$ cat src/rtl/store_buffer_pkg.sv
// Shared types for the posted-write store buffer (store_buffer, sb_fwd_match).
package store_buffer_pkg;

   localparam int SB_DEPTH_DEFAULT = 4;
   // Word-address field sized for byte addresses up to 32 bits; narrower addresses zero-extend.
   localparam int SB_WADDR_W = 30;

   typedef struct packed {
      logic [SB_WADDR_W-1:0] waddr;
      logic [31:0]           data;
      logic [3:0]            we;
   } sb_entry_t;

   typedef enum logic {
      IDLE = 1'b0,
      BUSY = 1'b1
   } sb_state_t;

endpackage

$ cat src/rtl/sb_fwd_match.sv
// Load-vs-store-buffer address match: conflict OR, plus youngest-wins byte-lane
// forwarding when STORE_BUFFER_FWD_EN is defined.
module sb_fwd_match
   import store_buffer_pkg::*;
#(
   parameter int DEPTH = SB_DEPTH_DEFAULT,
   parameter int PTR_W = $clog2(DEPTH),
   parameter int CNT_W = $clog2(DEPTH) + 1
) (
   input  sb_entry_t [DEPTH-1:0]  entries,
   input  logic [PTR_W-1:0]       head,
   input  logic [CNT_W-1:0]       count,
   input  logic [SB_WADDR_W-1:0]  ld_waddr,
   output logic                   conflict
`ifdef STORE_BUFFER_FWD_EN
   ,
   output logic [31:0]            fwd_data,
   output logic [3:0]             fwd_mask
`endif
);

   // Both vectors are indexed by age: 0 is the oldest (head) entry.
   logic [DEPTH-1:0][PTR_W-1:0] idx;
   logic [DEPTH-1:0]            hit;

   for (genvar k = 0; k < DEPTH; k++) begin : g_age
      assign idx[k] = head + PTR_W'(k);
      assign hit[k] = (CNT_W'(k) < count) && (entries[idx[k]].waddr == ld_waddr);
   end

   assign conflict = |hit;

`ifdef STORE_BUFFER_FWD_EN
   // Walk oldest to youngest so the youngest enabled lane overwrites older ones.
   always_comb begin
      fwd_data = '0;
      fwd_mask = '0;
      for (int k = 0; k < DEPTH; k++) begin
         for (int b = 0; b < 4; b++) begin
            if (hit[k] && entries[idx[k]].we[b]) begin
               fwd_mask[b]        = 1'b1;
               fwd_data[8*b +: 8] = entries[idx[k]].data[8*b +: 8];
            end
         end
      end
   end
`else
   logic unused_lanes;
   assign unused_lanes = ^entries;
`endif

endmodule

$ cat src/rtl/store_buffer.sv
// Posted-write store buffer: FIFO of word stores drained over a req/ack memory port.
// Optional load forwarding outputs are enabled by defining STORE_BUFFER_FWD_EN.
module store_buffer
   import store_buffer_pkg::*;
#(
   parameter int DEPTH  = SB_DEPTH_DEFAULT,
   parameter int ADDR_W = 32
) (
   input  logic                    clk,
   input  logic                    reset,
   input  logic                    st_valid,
   output logic                    st_ready,
   input  logic [ADDR_W-1:0]       st_addr,
   input  logic [31:0]             st_data,
   input  logic [3:0]              st_we,
   output logic                    mem_req,
   input  logic                    mem_ack,
   output logic [ADDR_W-1:0]       mem_addr,
   output logic [31:0]             mem_wdata,
   output logic [3:0]              mem_we,
   input  logic [ADDR_W-1:0]       ld_addr,
   output logic                    ld_conflict,
`ifdef STORE_BUFFER_FWD_EN
   output logic [31:0]             ld_fwd_data,
   output logic [3:0]              ld_fwd_mask,
`endif
   output logic [$clog2(DEPTH):0]  sb_count,
   output logic                    sb_empty
);

   localparam int PTR_W = $clog2(DEPTH);
   localparam int CNT_W = PTR_W + 1;

   sb_entry_t [DEPTH-1:0] entries;
   sb_entry_t             head_ent;
   logic [PTR_W-1:0]      head, tail;
   logic [CNT_W-1:0]      count, count_nxt;
   sb_state_t             state;
   logic                  push, pop;
   logic [SB_WADDR_W-1:0] ld_waddr;

   assign st_ready = (count != CNT_W'(DEPTH));
   // Empty-enable stores finish the handshake but never occupy an entry.
   assign push     = st_valid && st_ready && (st_we != 4'b0000);
   assign pop      = (state == BUSY) && mem_ack;

   always_comb begin
      count_nxt = count;
      case ({push, pop})
         2'b10:   count_nxt = count + CNT_W'(1);
         2'b01:   count_nxt = count - CNT_W'(1);
         default: count_nxt = count;
      endcase
   end

   always_ff @(posedge clk) begin
      if (push)
         entries[tail] <= '{waddr: SB_WADDR_W'(st_addr[ADDR_W-1:2]), data: st_data, we: st_we};
   end

   always_ff @(posedge clk) begin
      if (reset) begin
         state   <= IDLE;
         mem_req <= 1'b0;
         head    <= '0;
         tail    <= '0;
         count   <= '0;
      end else begin
         count <= count_nxt;
         if (push) tail <= tail + PTR_W'(1);
         if (pop)  head <= head + PTR_W'(1);
         case (state)
            IDLE: if (count != '0) begin
               state   <= BUSY;
               mem_req <= 1'b1;
            end
            BUSY: if (pop && count_nxt == '0) begin
               state   <= IDLE;
               mem_req <= 1'b0;
            end
            default: begin
               state   <= IDLE;
               mem_req <= 1'b0;
            end
         endcase
      end
   end

   // The head only moves on a pop, so these hold steady while a request waits for ack.
   assign head_ent  = entries[head];
   assign mem_addr  = mem_req ? {head_ent.waddr[ADDR_W-3:0], 2'b00} : '0;
   assign mem_wdata = mem_req ? head_ent.data : '0;
   assign mem_we    = mem_req ? head_ent.we : '0;

   assign sb_count = count;
   assign sb_empty = (count == '0);
   assign ld_waddr = SB_WADDR_W'(ld_addr[ADDR_W-1:2]);

   sb_fwd_match #(.DEPTH(DEPTH), .PTR_W(PTR_W), .CNT_W(CNT_W)) u_match (
      .entries  (entries),
      .head     (head),
      .count    (count),
      .ld_waddr (ld_waddr),
      .conflict (ld_conflict)
`ifdef STORE_BUFFER_FWD_EN
      ,
      .fwd_data (ld_fwd_data),
      .fwd_mask (ld_fwd_mask)
`endif
   );

   logic unused_bits;
   assign unused_bits = ^{st_addr[1:0], ld_addr[1:0]};

endmodule

$ cat config.mk
export PLATFORM = ihp-sg13g2
export DESIGN_NAME = store_buffer
export DESIGN_NICKNAME = d
export VERILOG_FILES = /design/src/rtl/store_buffer_pkg.sv /design/src/rtl/sb_fwd_match.sv /design/src/rtl/store_buffer.sv
export SDC_FILE = /design/constraint.sdc
export NUM_CORES = 1
export LEC_CHECK = 0
export BUFFER_PORTS_ARGS = -buffer_cell sg13g2_buf_2
export CAP_MARGIN = 10
export CORE_AREA = 18 18 372 375
export CTS_CLUSTER_SIZE = 8
export DETAILED_ROUTE_END_ITERATION = 16
export DIE_AREA = 0 0 390 393
export PLACE_DENSITY = 0.37
export SYNTH_ARGS = -nofsm -noshare
export SYNTH_HDL_FRONTEND = slang
export SYNTH_HIERARCHICAL = 1
export SYNTH_SLANG_ARGS = --single-unit
$ cat constraint.sdc
create_clock -name clk -period 1.5 [get_ports clk]
set_clock_uncertainty 0.1 [all_clocks]
set_input_delay 0.3 -clock clk [delete_from_list [all_inputs] [get_ports clk]]
set_output_delay 0.3 -clock clk [all_outputs]
set_load 0.005 [all_outputs]
# --- Word-level counts from Yosys, hierarchy flattened ---
# Index checks and enable logic that the tools add are counted.
op_classes:
  n_eq_ne: 9
  n_addsub: 6
  mux: 21
  n_reduce_logical: 15
  bitwise_logic: 1
  order_cmp: 10
op_table:
  columns: ["op", "count"]
  rows:
  - ["$bmux 66 s2", 4]
  - ["$mux 66", 5]
  - ["$bwmux 264", 1]
  - ["$demux 66 s2", 1]
  - ["$eq 30x30->1", 4]
  - ["$mux 32", 2]
  - ["$lt 2x3->1 const B", 5]
  - ["$logic_and 1x1->1", 9]
  - ["$logic_not 3->1", 2]
  - ["$lt 1x3->1 const A", 2]
  - ["$lt 2x3->1 const A", 2]
  - ["$pmux 3 s2", 1]
  - ["$add 2x1->2 const B", 2]
  - ["$add 2x2->2 const B", 2]
  - ["$mux 1", 4]
  - ["$mux 4", 1]
  - ["$pmux 1 s2", 2]
  - ["$reduce_bool 4->1", 1]
  - ["$reduce_or 4->1", 1]
  - ["$add 3x1->3 const B", 1]
  - ["$ne 3x3->1 const B", 1]
  - ["$reduce_bool 3->1", 1]
  - ["$sub 3x1->3 const B", 1]
  - ["$eq 2x1->1 const B", 1]
  - ["other kinds (6)", 6]
word_totals:
  register_bits: 273

# --- Depth between registers and ports, before layout ---
# Gate-level depths: netlist of the first run.
logic_depth:
  ltp_word: 9
  ltp_mapped: 11

# --- Modules after synthesis ---
# The synthesis of the first run kept the hierarchy.
by_module_without_submodules:
  columns: ["mod", "instances", "area_per_inst_um2", "cells_per_inst"]
  rows:
  - ["store_buffer", 1, 22718.1, 786]
  - ["sb_fwd_match", 1, 8283.8, 578]

# --- Least setup slack after synthesis of the first run ---
# No wires, ideal clock.
synth_path:
  path_kind: "register to output"
  startpoint: "register head[1]"
  endpoint: "output ld_conflict"
  t_required_ns: 1.100
  stages_incl_launch_ff: 11
  arrival_time_ns: 1.226
  slack_ns: -0.126
  cell_sequence: "dfrbpq_1 > buf_8 > buf_16 > buf_16 > mux2_1 > xnor2_1 > a22oi_1 > nand4_1 > nor4_2 > nand4_1 > nand4_1"
synth_between:
  elab_chain_cells: 6
  word_cells_on_any_way: 20
synth_lines:
  columns: ["item", "line", "rtl"]
  rows:
  - ["start: declaration", "store_buffer.sv:36", "logic [PTR_W-1:0] head, tail;"]
  - ["start signal: assignment", "store_buffer.sv:71", "if (pop) head <= head + PTR_W'(1);"]
  - ["$add 2x1->2 or $add 2x2->2 (tied branches)", "sb_fwd_match.sv:27", "assign idx[k] = head + PTR_W'(k);"]
  - ["$bmux 66 s2", "sb_fwd_match.sv:28", "assign hit[k] = (CNT_W'(k) < count) && (entries[idx[k]].waddr == ld_waddr);"]
  - ["$mux 66 (implied by the code)", "sb_fwd_match.sv:28", null]
  - ["$eq 30x30->1", "sb_fwd_match.sv:28", null]
  - ["$logic_and 1x1->1", "sb_fwd_match.sv:28", null]
  - ["$reduce_or 4->1 *", "sb_fwd_match.sv:31", "assign conflict = |hit;"]
  - ["end: declaration", "store_buffer.sv:22", "output logic ld_conflict,"]
# Every way passes the cells marked *; elsewhere a longest branch is shown, timed or not. The select of a mux whose other input is x is not followed.

# --- Worst setup path in the final report of the first run ---
# Same ends and word-level chain as after synthesis.

==> results of run 1 <==
==> flip-flops by register name (all words and copies together), names as in the netlist <==
signal / cells
head: 2
state: 1
tail: 2
entries: 264
mem_req: 1
sb_count: 3
==> layer usage <==
layer,track usage,wire length (um),vias up
Metal1,-,-,6854
Metal5,0,16,-
Metal2,0.1643,42730,5990
Metal3,0.1209,39360,179
Metal4,0.0003839,1900,3
==> path summary, 6_finish.rpt <==
check / end / slack (ns) / cells past startpoint
worst min-delay path: sb_count[2] / 0.12 / 2
worst min register to register: entries[30] / 0.21 / 1
worst max register to register: entries[72] / -0.01 / 10
worst max-delay path: ld_conflict / -0.85 / 12
==> Yosys cell counts, drive strengths merged <==
master	n	share of area
and4	4	0.0019
o21ai	22	0.0064
a21oi	32	0.0094
nor2b	9	0.0028
tiehi	1	0.00023
mux4	93	0.11
a221oi	13	0.0061
and2	81	0.024
or2	4	0.0012
nor4	24	0.012
xor2	8	0.0037
buf	105	0.054
nand4	20	0.0070
nand3b	2	0.00082
nand2b	4	0.0012
a22oi	22	0.0077
xnor2	95	0.044
dfrbpq	273	0.43
or4	2	0.00094
nor3	13	0.0040
or3	2	0.00082
inv	43	0.0076
a21o	5	0.0020
nand3	7	0.0020
nor2	55	0.013
nand2	18	0.0044
tielo	1	0.00023
and3	3	0.0012
mux2	403	0.24
==> layout make-up <==
cell class | count | area (sq um)
Clock inverter | 1 | 5.443
Multi-Input combinational cell | 941 | 15790
Tie cell | 275 | 1996
Sequential cell | 273 | 13380
Inverter | 43 | 244.9
Timing Repair Buffer | 683 | 8722
Fill cell | 8046 | 83290
Clock buffer | 50 | 2268
==> per-stage QoR <==
step | std cells | TNS [ns] | utilization
finish | 2266 | -17.10 | 0.3374
global placement | 2172 | -45.00 | 0.2990
CTS | 2259 | -26.08 | 0.3334
detailed placement | 2174 | -44.95 | 0.2991
global route | 2266 | -30.11 | 0.3374
floorplan | 1637 | -0.1045 | -
==> layout by cell type, fill, tap and decap left out, types with 20 or more instances in the layout <==
cell,count
xnor2_1,95
a21oi_1,32
and2_1,79
a22oi_1,22
buf_2,226
buf_8,78
mux2_1,397
buf_16,101
nand4_1,20
o21ai_1,22
mux4_1,93
dfrbpq_1,268
inv_1,42
tiehi,273
nor2_1,54
buf_1,309
==> report_power, final <==
part           total [W]  switching [W]  internal (W)
clock            0.00732        0.00247       0.00485
sequential        0.0150        0.00127        0.0137
combinational     0.0106        0.00445       0.00616
total             0.0329        0.00819        0.0247
==> cells by family after synthesis <==
kind of cell	Yosys count
compound gates	94
xor+xnor	103
buf+inv	148
flops	273
mux	496
other cells	2
simple gates	248
==> worst register-to-register path: stages, from the launching register on <==
cell and delay (ns):
dfrbpq_2 0.21, buf_8 0.08, nor2b_2 0.03, a221oi_1 0.16
buf_4 0.15, nand2_2 0.05, or2_2 0.20, buf_8 0.11
buf_16 0.08, buf_16 0.09, mux2_1 0.13
==> what timing repair did <==
item / CTS / global route
gates resized for setup: 173 / 61
setup buffers: 36 / 12
pin swaps: 22 / 22
endpoints found under the setup margin: 285 / 320
==> impl_metrics.tcl, run 1 <==
set metrics [dict create \
    avgViaCountPerCell 5.748 \
    critical_path_buf_inv_count 5 \
    p_leak_nw 5536 \
    worstPathArrival_ns 1.95 \
    r2r_start "sb_count[0]" \
    grt_pass1_wl_um 119600 \
    finalWorstSetupSlack_ns -0.8515 \
    finalMaxSlewViolations 0 \
    post_drt_wl_per_cell_um 37.07 \
    die_y_um 393 \
    die_w_um 390 \
    power_density_nw_per_um2 776.3 \
    ioPinCount 179 \
    critPathLaunchType "flop" \
    clk_path_buf_depth 3 \
    hold_violations 0 \
    drc_errors 0 \
    hold_start "reset" \
    netlist_instances 1364 \
    crit_start "head[1]" \
    irDropWorstVdd_mv 15.04 \
    clk_latency_ns 0.28 \
    placed_cell_area_sq_um 37590 \
    criticalPathCategory "flop to output port" \
    violations "setup timing" \
    status "finished, violations left" \
    wl_um 84000 \
    diodes 0 \
    finalWeightedCongestion 0.5107 \
    drive_above_1_share 0.2039 \
    port_buffers 172 \
    cts_hold_buffers 0 \
    antenna_left 0 \
    period_needed_ns 2.352 \
    synth.avg_cell_area_sq_um 22.73 \
    initial_core_util 0.2466 \
    drtIter0Drc 577 \
    clock-sinks 273 \
    max_stage_delay_ns 0.22 \
    synth_seq_cells 273 \
    slew_headroom 0.8874 \
    end_kind "output port" \
    critPathRequiredTime_ns 1.10 \
    rows 94 \
    max_cap_violations 0 \
    crit_chain "buf_8 > buf_8 > buf_16 > buf_1 > mux2_1 > and2_1 > nor4_1 > a21oi_1 > nor4_2 > nand4_1 > nand4_1 > buf_2" \
    coreArea_sq_um 125700 \
    synth-seq-area-share 0.4314 \
    yosysWarnings 4 \
    via_count 13026 \
    cp_slowest_cell "nor4_1" \
    drv_fanout 0 \
    nets 2365 \
    syn_area_sq_um 31000 \
    cts_max_level 3 \
    grt_max_degree 9 \
    die_area_sq_um 153300 \
    grt_pass1_vias 14501 \
    hpwl_um 68580 \
    synth_compound_area_frac 0.03164 \
    max_freq_mhz 425.3 \
    rsz0062_at_grt "true" \
    synthMuxAreaShare 0.3502 \
    post-place-ws_ns -0.8489 \
    clock_tree.root_cell "buf_16" \
    grt_usage 0.07037 \
    antenna_found_initial 1 \
    n_tap_cell 0 \
    final_area_sq_um 42410 \
    fin_crit_sh 1.568 \
    synthDistinctLibCells 38 \
    critical_path.top_delay_family "simple AND/OR/NAND/NOR gates" \
    min_path_type "input pin to flop" \
    clk_pin_slew_ns 0.03 \
    cts_tree "built" \
    numCtsBuffers 44 \
    yosys.area_share.simple 0.07649 \
    hold_ws_ns 0.1183 \
    setup_viol 78 \
    tightestPinTransition_ns 0.2822 \
    grt_overflow 0 \
    synth_comb_area_leader "multiplexers" \
    syn_to_final_growth_pct 36.79 \
    finalPower_w 0.03292 \
    cp_max_fo 7 \
    drt-pass1-iter-count 5 \
    synth-xor-area-share 0.04823 \
]
No activity file was read; power rests on OpenSTA's default activity.
==> run 2, diff against run 1 <==
--- a/config.mk
+++ b/config.mk
@@ -12,6 +12,7 @@
 export DETAILED_ROUTE_END_ITERATION = 16
 export DIE_AREA = 0 0 390 393
 export PLACE_DENSITY = 0.37
+export SETUP_SLACK_MARGIN = 0.1
 export SYNTH_ARGS = -nofsm -noshare
 export SYNTH_HDL_FRONTEND = slang
 export SYNTH_HIERARCHICAL = 1
==> impl_metrics.tcl, run 2 (synthesis results as in run 1) <==
set metrics [dict create \
    critPathRequiredTime_ns 1.10 \
    die_area_sq_um 153300 \
    cp_max_fo 8 \
    setup_viol 183 \
    slew_headroom 0.8748 \
    irDropWorstVdd_mv 8.360 \
    hold_violations 0 \
    pwr-share-comb 0.313 \
    grt_overflow 0 \
    grt_max_degree 9 \
    max_cap_violations 0 \
    criticalPathCategory "flop to output port" \
    grt_pass1_wl_um 120700 \
    post_drt_wl_per_cell_um 37.02 \
    power.share.clock 0.224 \
    p_leak_nw 5570 \
    ff2ff_setup_slack_ns -0.06 \
    numCtsBuffers 44 \
    cts_tree "built" \
    min_path_type "input pin to flop" \
    top_register "entries" \
    clk_latency_ns 0.28 \
    largest_register_ffs 264 \
    drtIter0Drc 551 \
    coreArea_sq_um 125700 \
    n_tap_cell 0 \
    grt_usage 0.07114 \
    clock_tree.root_cell "buf_16" \
    max_freq_mhz 414.7 \
    antenna_left 0 \
    port_buffers 172 \
    die_w_um 390 \
    drt-pass1-iter-count 5 \
    drc_errors 0 \
    hpwl_um 69190 \
    violations "setup timing" \
    antenna_found_initial 0 \
    worstPathArrival_ns 2.01 \
    finalWeightedCongestion 0.5195 \
    cts_max_level 3 \
    wl_um 84220 \
    layout_common_cells "400 x mux2_1, 350 x buf_1, 273 x tiehi" \
    syn_to_final_growth_pct 32.60 \
    end_kind "output port" \
    clk_path_buf_depth 3 \
    tightestPinTransition_ns 0.3140 \
    sw_frac_of_total 0.2495 \
    critPathLaunchType "flop" \
    nets 2374 \
    grt_pass1_vias 14610 \
    finalMaxSlewViolations 0 \
    rows 94 \
    avgViaCountPerCell 5.701 \
    power_density_nw_per_um2 792.0 \
    initial_core_util 0.2466 \
    period_needed_ns 2.412 \
    final_area_sq_um 41110 \
    placed_cell_area_sq_um 37700 \
    status "finished, violations left" \
    via_count 12969 \
    diodes 0 \
    sequentialPowerShare 0.462 \
    final_common_cell "mux2_1" \
    ioPinCount 179 \
    rsz0062_at_grt "true" \
    drv_fanout 0 \
    finalWorstSetupSlack_ns -0.9115 \
    drive_above_1_share 0.1846 \
    clk_pin_slew_ns 0.03 \
    post-place-ws_ns -0.6923 \
    p_sw_w 0.008122 \
    internal_power_w 0.02443 \
    die_y_um 393 \
    clock-sinks 273 \
    fin_crit_sh 1.608 \
]
[run 2: cell count changes in the layout (fill, tap and decap cells not counted), sizes merged]
cell / delta
buf: +8
dlygate4sd3: +1
[run 2: power by group through the flow]
| stage | registers (W) | logic (W) | clock network, W |
|---|---|---|---|
| floorplan | 0.0147 | 0.00598 | 0 |
| detailed placement | 0.0152 | 0.00990 | 0 |
| global placement | 0.0151 | 0.00991 | 0 |
| finish | 0.0151 | 0.0102 | 0.00730 |
| global route | 0.0153 | 0.0112 | 0.00776 |
| CTS | 0.0151 | 0.0103 | 0.00746 |
[run 2: area by class of cell]
cell class	count	area [sq um]
multi-input cells	941	15750
repair buffers	692	7468
clock buffers	50	2268
inverters	43	235.9
tie cells	275	1996
flip-flops and latches	273	13380
clock inverters	1	5.443
fillers	8144	84590
[run 2: per-layer routing]
metal   part of all wire  routed length (um)  vias to the layer above  global-route usage
Metal5                 0                   0                        -                   0
Metal4             0.020                1681                        0            0.001508
Metal1                 -                   -                     6892                   -
Metal2              0.52               43720                     5916              0.1681
Metal3              0.46               38820                      161              0.1198
[run 2: repair_timing]
action | in CTS | in global routing
setup buffers | 11 | 3
endpoints found under the hold margin | 2 | 0
hold buffers | 1 | 0
gates resized for setup | 110 | 15
pin swaps | 19 | 9
setup endpoints to repair | 335 | 335
[run 2: worst max-delay path: stages (launching register included)]
cell and delay, ns:
dfrbpq_2 0.21, buf_16 0.10, buf_16 0.08, buf_1 0.12, mux2_1 0.21, mux2_1 0.13
xnor2_1 0.12, nand4_1 0.17, nor4_2 0.15, nand4_1 0.16, nand4_1 0.16, buf_2 0.12
[run 2: final timing paths]
check / startpoint / cells past startpoint / to
worst max-delay path: head[1] / 11 / ld_conflict
worst min-delay path: st_addr[4] / 2 / entries[236]
worst max register to register: sb_count[1] / 8 / entries[151]
worst min register to register: entries[13] / 1 / entries[13]
[run 2: metrics by stage]
stage	setup TNS, ns	power, W	hold slack (ns)	instances	util
floorplan	-0.1045	0.02072	0.1987	1637	-
global placement	-40.69	0.02505	0.2084	2209	0.2999
detailed placement	-39.26	0.02508	0.2100	2209	0.2999
CTS	-28.00	0.03286	0.05767	2272	0.3259
global route	-54.31	0.03429	0.06317	2275	0.3270
finish	-14.93	0.03256	0.1315	2275	0.3270
==> run 3, diff against run 2 <==
--- a/config.mk
+++ b/config.mk
@@ -7,11 +7,11 @@
 export LEC_CHECK = 0
 export BUFFER_PORTS_ARGS = -buffer_cell sg13g2_buf_2
 export CAP_MARGIN = 10
-export CORE_AREA = 18 18 372 375
+export CORE_AREA = 18 18 313 316
 export CTS_CLUSTER_SIZE = 8
 export DETAILED_ROUTE_END_ITERATION = 16
-export DIE_AREA = 0 0 390 393
-export PLACE_DENSITY = 0.37
+export DIE_AREA = 0 0 331 334
+export PLACE_DENSITY = 0.49
 export SETUP_SLACK_MARGIN = 0.1
 export SYNTH_ARGS = -nofsm -noshare
 export SYNTH_HDL_FRONTEND = slang
==> constraint.sdc (replaced) <==
create_clock -name clk -period 2.6 [get_ports clk]
set_clock_uncertainty 0.1 [all_clocks]
set_input_delay 0.52 -clock clk [delete_from_list [all_inputs] [get_ports clk]]
set_output_delay 0.52 -clock clk [all_outputs]
set_load 0.005 [all_outputs]
==> impl_metrics.tcl, run 3 (synthesis results as in run 1) <==
set metrics [dict create \
    status "complete, no violations" \
    cts_hold_buffers 0 \
    rows 78 \
    max_freq_mhz 388.3 \
    numCtsBuffers 44 \
    regArea_sq_um 13380 \
    critical_path_buf_inv_count 4 \
    power_density_nw_per_um2 477.6 \
    finalNonFillerCells 1898 \
    worstPathArrival_ns 1.96 \
    fillers 5160 \
    p_leak_nw 3375 \
    drt-pass1-iter-count 4 \
    irDropWorstVdd_mv 10.91 \
    avgViaCountPerCell 6.123 \
    max_cap_violations 0 \
    post-place-ws_ns 0.1135 \
    placed_cell_area_sq_um 34090 \
    clock-sinks 273 \
    antenna_found_initial 0 \
    clk_path_buf_depth 3 \
    slew_headroom 0.8258 \
    grt_pass1_vias 12890 \
    grt_overflow 0 \
    max_stage_delay_ns 0.24 \
    power.share.clock 0.237 \
    syn_to_final_growth_pct 18.70 \
    clk_latency_ns 0.27 \
    ioPinCount 179 \
    coreArea_sq_um 86900 \
    r2r_cells 7 \
    finalMaxSlewViolations 0 \
    clk_pin_slew_ns 0.03 \
    finalWeightedCongestion 0.5532 \
    critical_path.top_delay_family "simple AND/OR/NAND/NOR gates" \
    clock_tree.root_cell "buf_16" \
    crit_cells 11 \
    end_kind "output port" \
    largest_register_ffs 264 \
    rsz0062_at_grt "true" \
    grt_usage 0.08151 \
    final_area_sq_um 36800 \
    multi_input_area_sq_um 15790 \
    sw_frac_of_total 0.2411 \
    die_y_um 334 \
    drv_fanout 0 \
    final_common_cell "mux2_1" \
    initial_core_util 0.3568 \
    critPathLaunchType "flop" \
    cts_tree "built" \
    min_path_type "flop to flop" \
    grt_max_degree 9 \
    r2r_start "sb_count[0]" \
    finalPower_w 0.01758 \
    grt_pass1_wl_um 101400 \
    sequentialPowerShare 0.501 \
    via_count 11621 \
    post_drt_wl_per_cell_um 36.72 \
    cp_slowest_cell "nand4_1" \
    diodes 0 \
    crit_start "head[1]" \
    cp_max_fo 8 \
    wl_um 69700 \
    final_util 0.4235 \
    hpwl_um 56140 \
    p_sw_w 0.004237 \
    top_register "entries" \
    hold_violations 0 \
    hold_depth 1 \
    post-place-cells 1840 \
    drive_above_1_share 0.1697 \
    layout_common_cells "396 x mux2_1, 273 x tiehi, 271 x dfrbpq_1" \
    port_buffers 172 \
    setup_viol 0 \
    hold_start "entries[202]" \
    critPathRequiredTime_ns 1.98 \
    fin_crit_sh 0.9906 \
    cts_max_level 3 \
    tightestPinTransition_ns 0.4368 \
    internal_power_w 0.01334 \
    ff2ff_setup_slack_ns 0.61 \
    criticalPathCategory "flop to output port" \
    die_w_um 331 \
    n_tap_cell 0 \
    drtIter0Drc 558 \
    crit_path_frequent_cell "nand4_1" \
    drc_errors 0 \
    pwr-share-comb 0.262 \
    antenna_left 0 \
    die_area_sq_um 110600 \
    crit_chain "buf_8 > buf_4 > buf_4 > mux2_2 > and2_1 > o21ai_1 > nand4_1 > nor4_2 > nand4_1 > nand4_1 > buf_2" \
    nets 1997 \
    finalWorstSetupSlack_ns 0.02438 \
    period_needed_ns 2.576 \
]
[run 3: cell types whose count changed in the layout (fill, tap and decap cells not counted), moves of 3 or more]
cell	delta
buf_16	-22
mux2_1	-4
buf_2	-24
nor4_2	+3
buf_4	-21
mux2_2	+4
buf_1	-275
nor4_1	-3
buf_8	-34
[run 3: path summary, 6_finish.rpt]
kind,to
min,entries[202]
max,ld_conflict
min reg2reg,entries[202]
max reg2reg,entries[137]
[run 3: power groups by stage]
stage	Clock [W]	Combinational, W	Sequential (W)
CTS	0.00423	0.00458	0.00884
global route	0.00438	0.00499	0.00901
floorplan	0	0.00344	0.00850
detailed placement	0	0.00453	0.00888
finish	0.00416	0.00460	0.00881
global placement	0	0.00454	0.00882
[run 3: area by class of cell]
class                   count  share of cell area
multi-input cells         941              0.4289
flip-flops and latches    273              0.3635
repair buffers            315             0.08515
clock buffers              50             0.06163
tie cells                 275             0.05423
inverters                  43            0.006409
clock inverters             1           0.0001479
[run 3: through the flow]
stage	hold WS, ns	setup TNS (ns)
2_1_floorplan	0.1987	0
3_3_place_gp	0.2084	0
3_5_place_dp	0.2105	0
5_1_grt	0.2209	-0.09917
4_1_cts	0.2181	-0.04261
6_report	0.2134	0
[run 3: repair_timing]
item,4_1_cts,5_1_grt
setup buffers,0,7
gates resized for setup,27,45
cloned,0,0
pin swaps,9,21
setup endpoints to repair,16,17
[run 3: routing by layer]
| layer | wire, um | global-route usage | vias up |
|---|---|---|---|
| Metal1 | - | - | 6102 |
| Metal4 | 1403 | 0.001929 | 0 |
| Metal5 | 0 | 0 | - |
| Metal2 | 36660 | 0.1925 | 5354 |
| Metal3 | 31640 | 0.1365 | 165 |
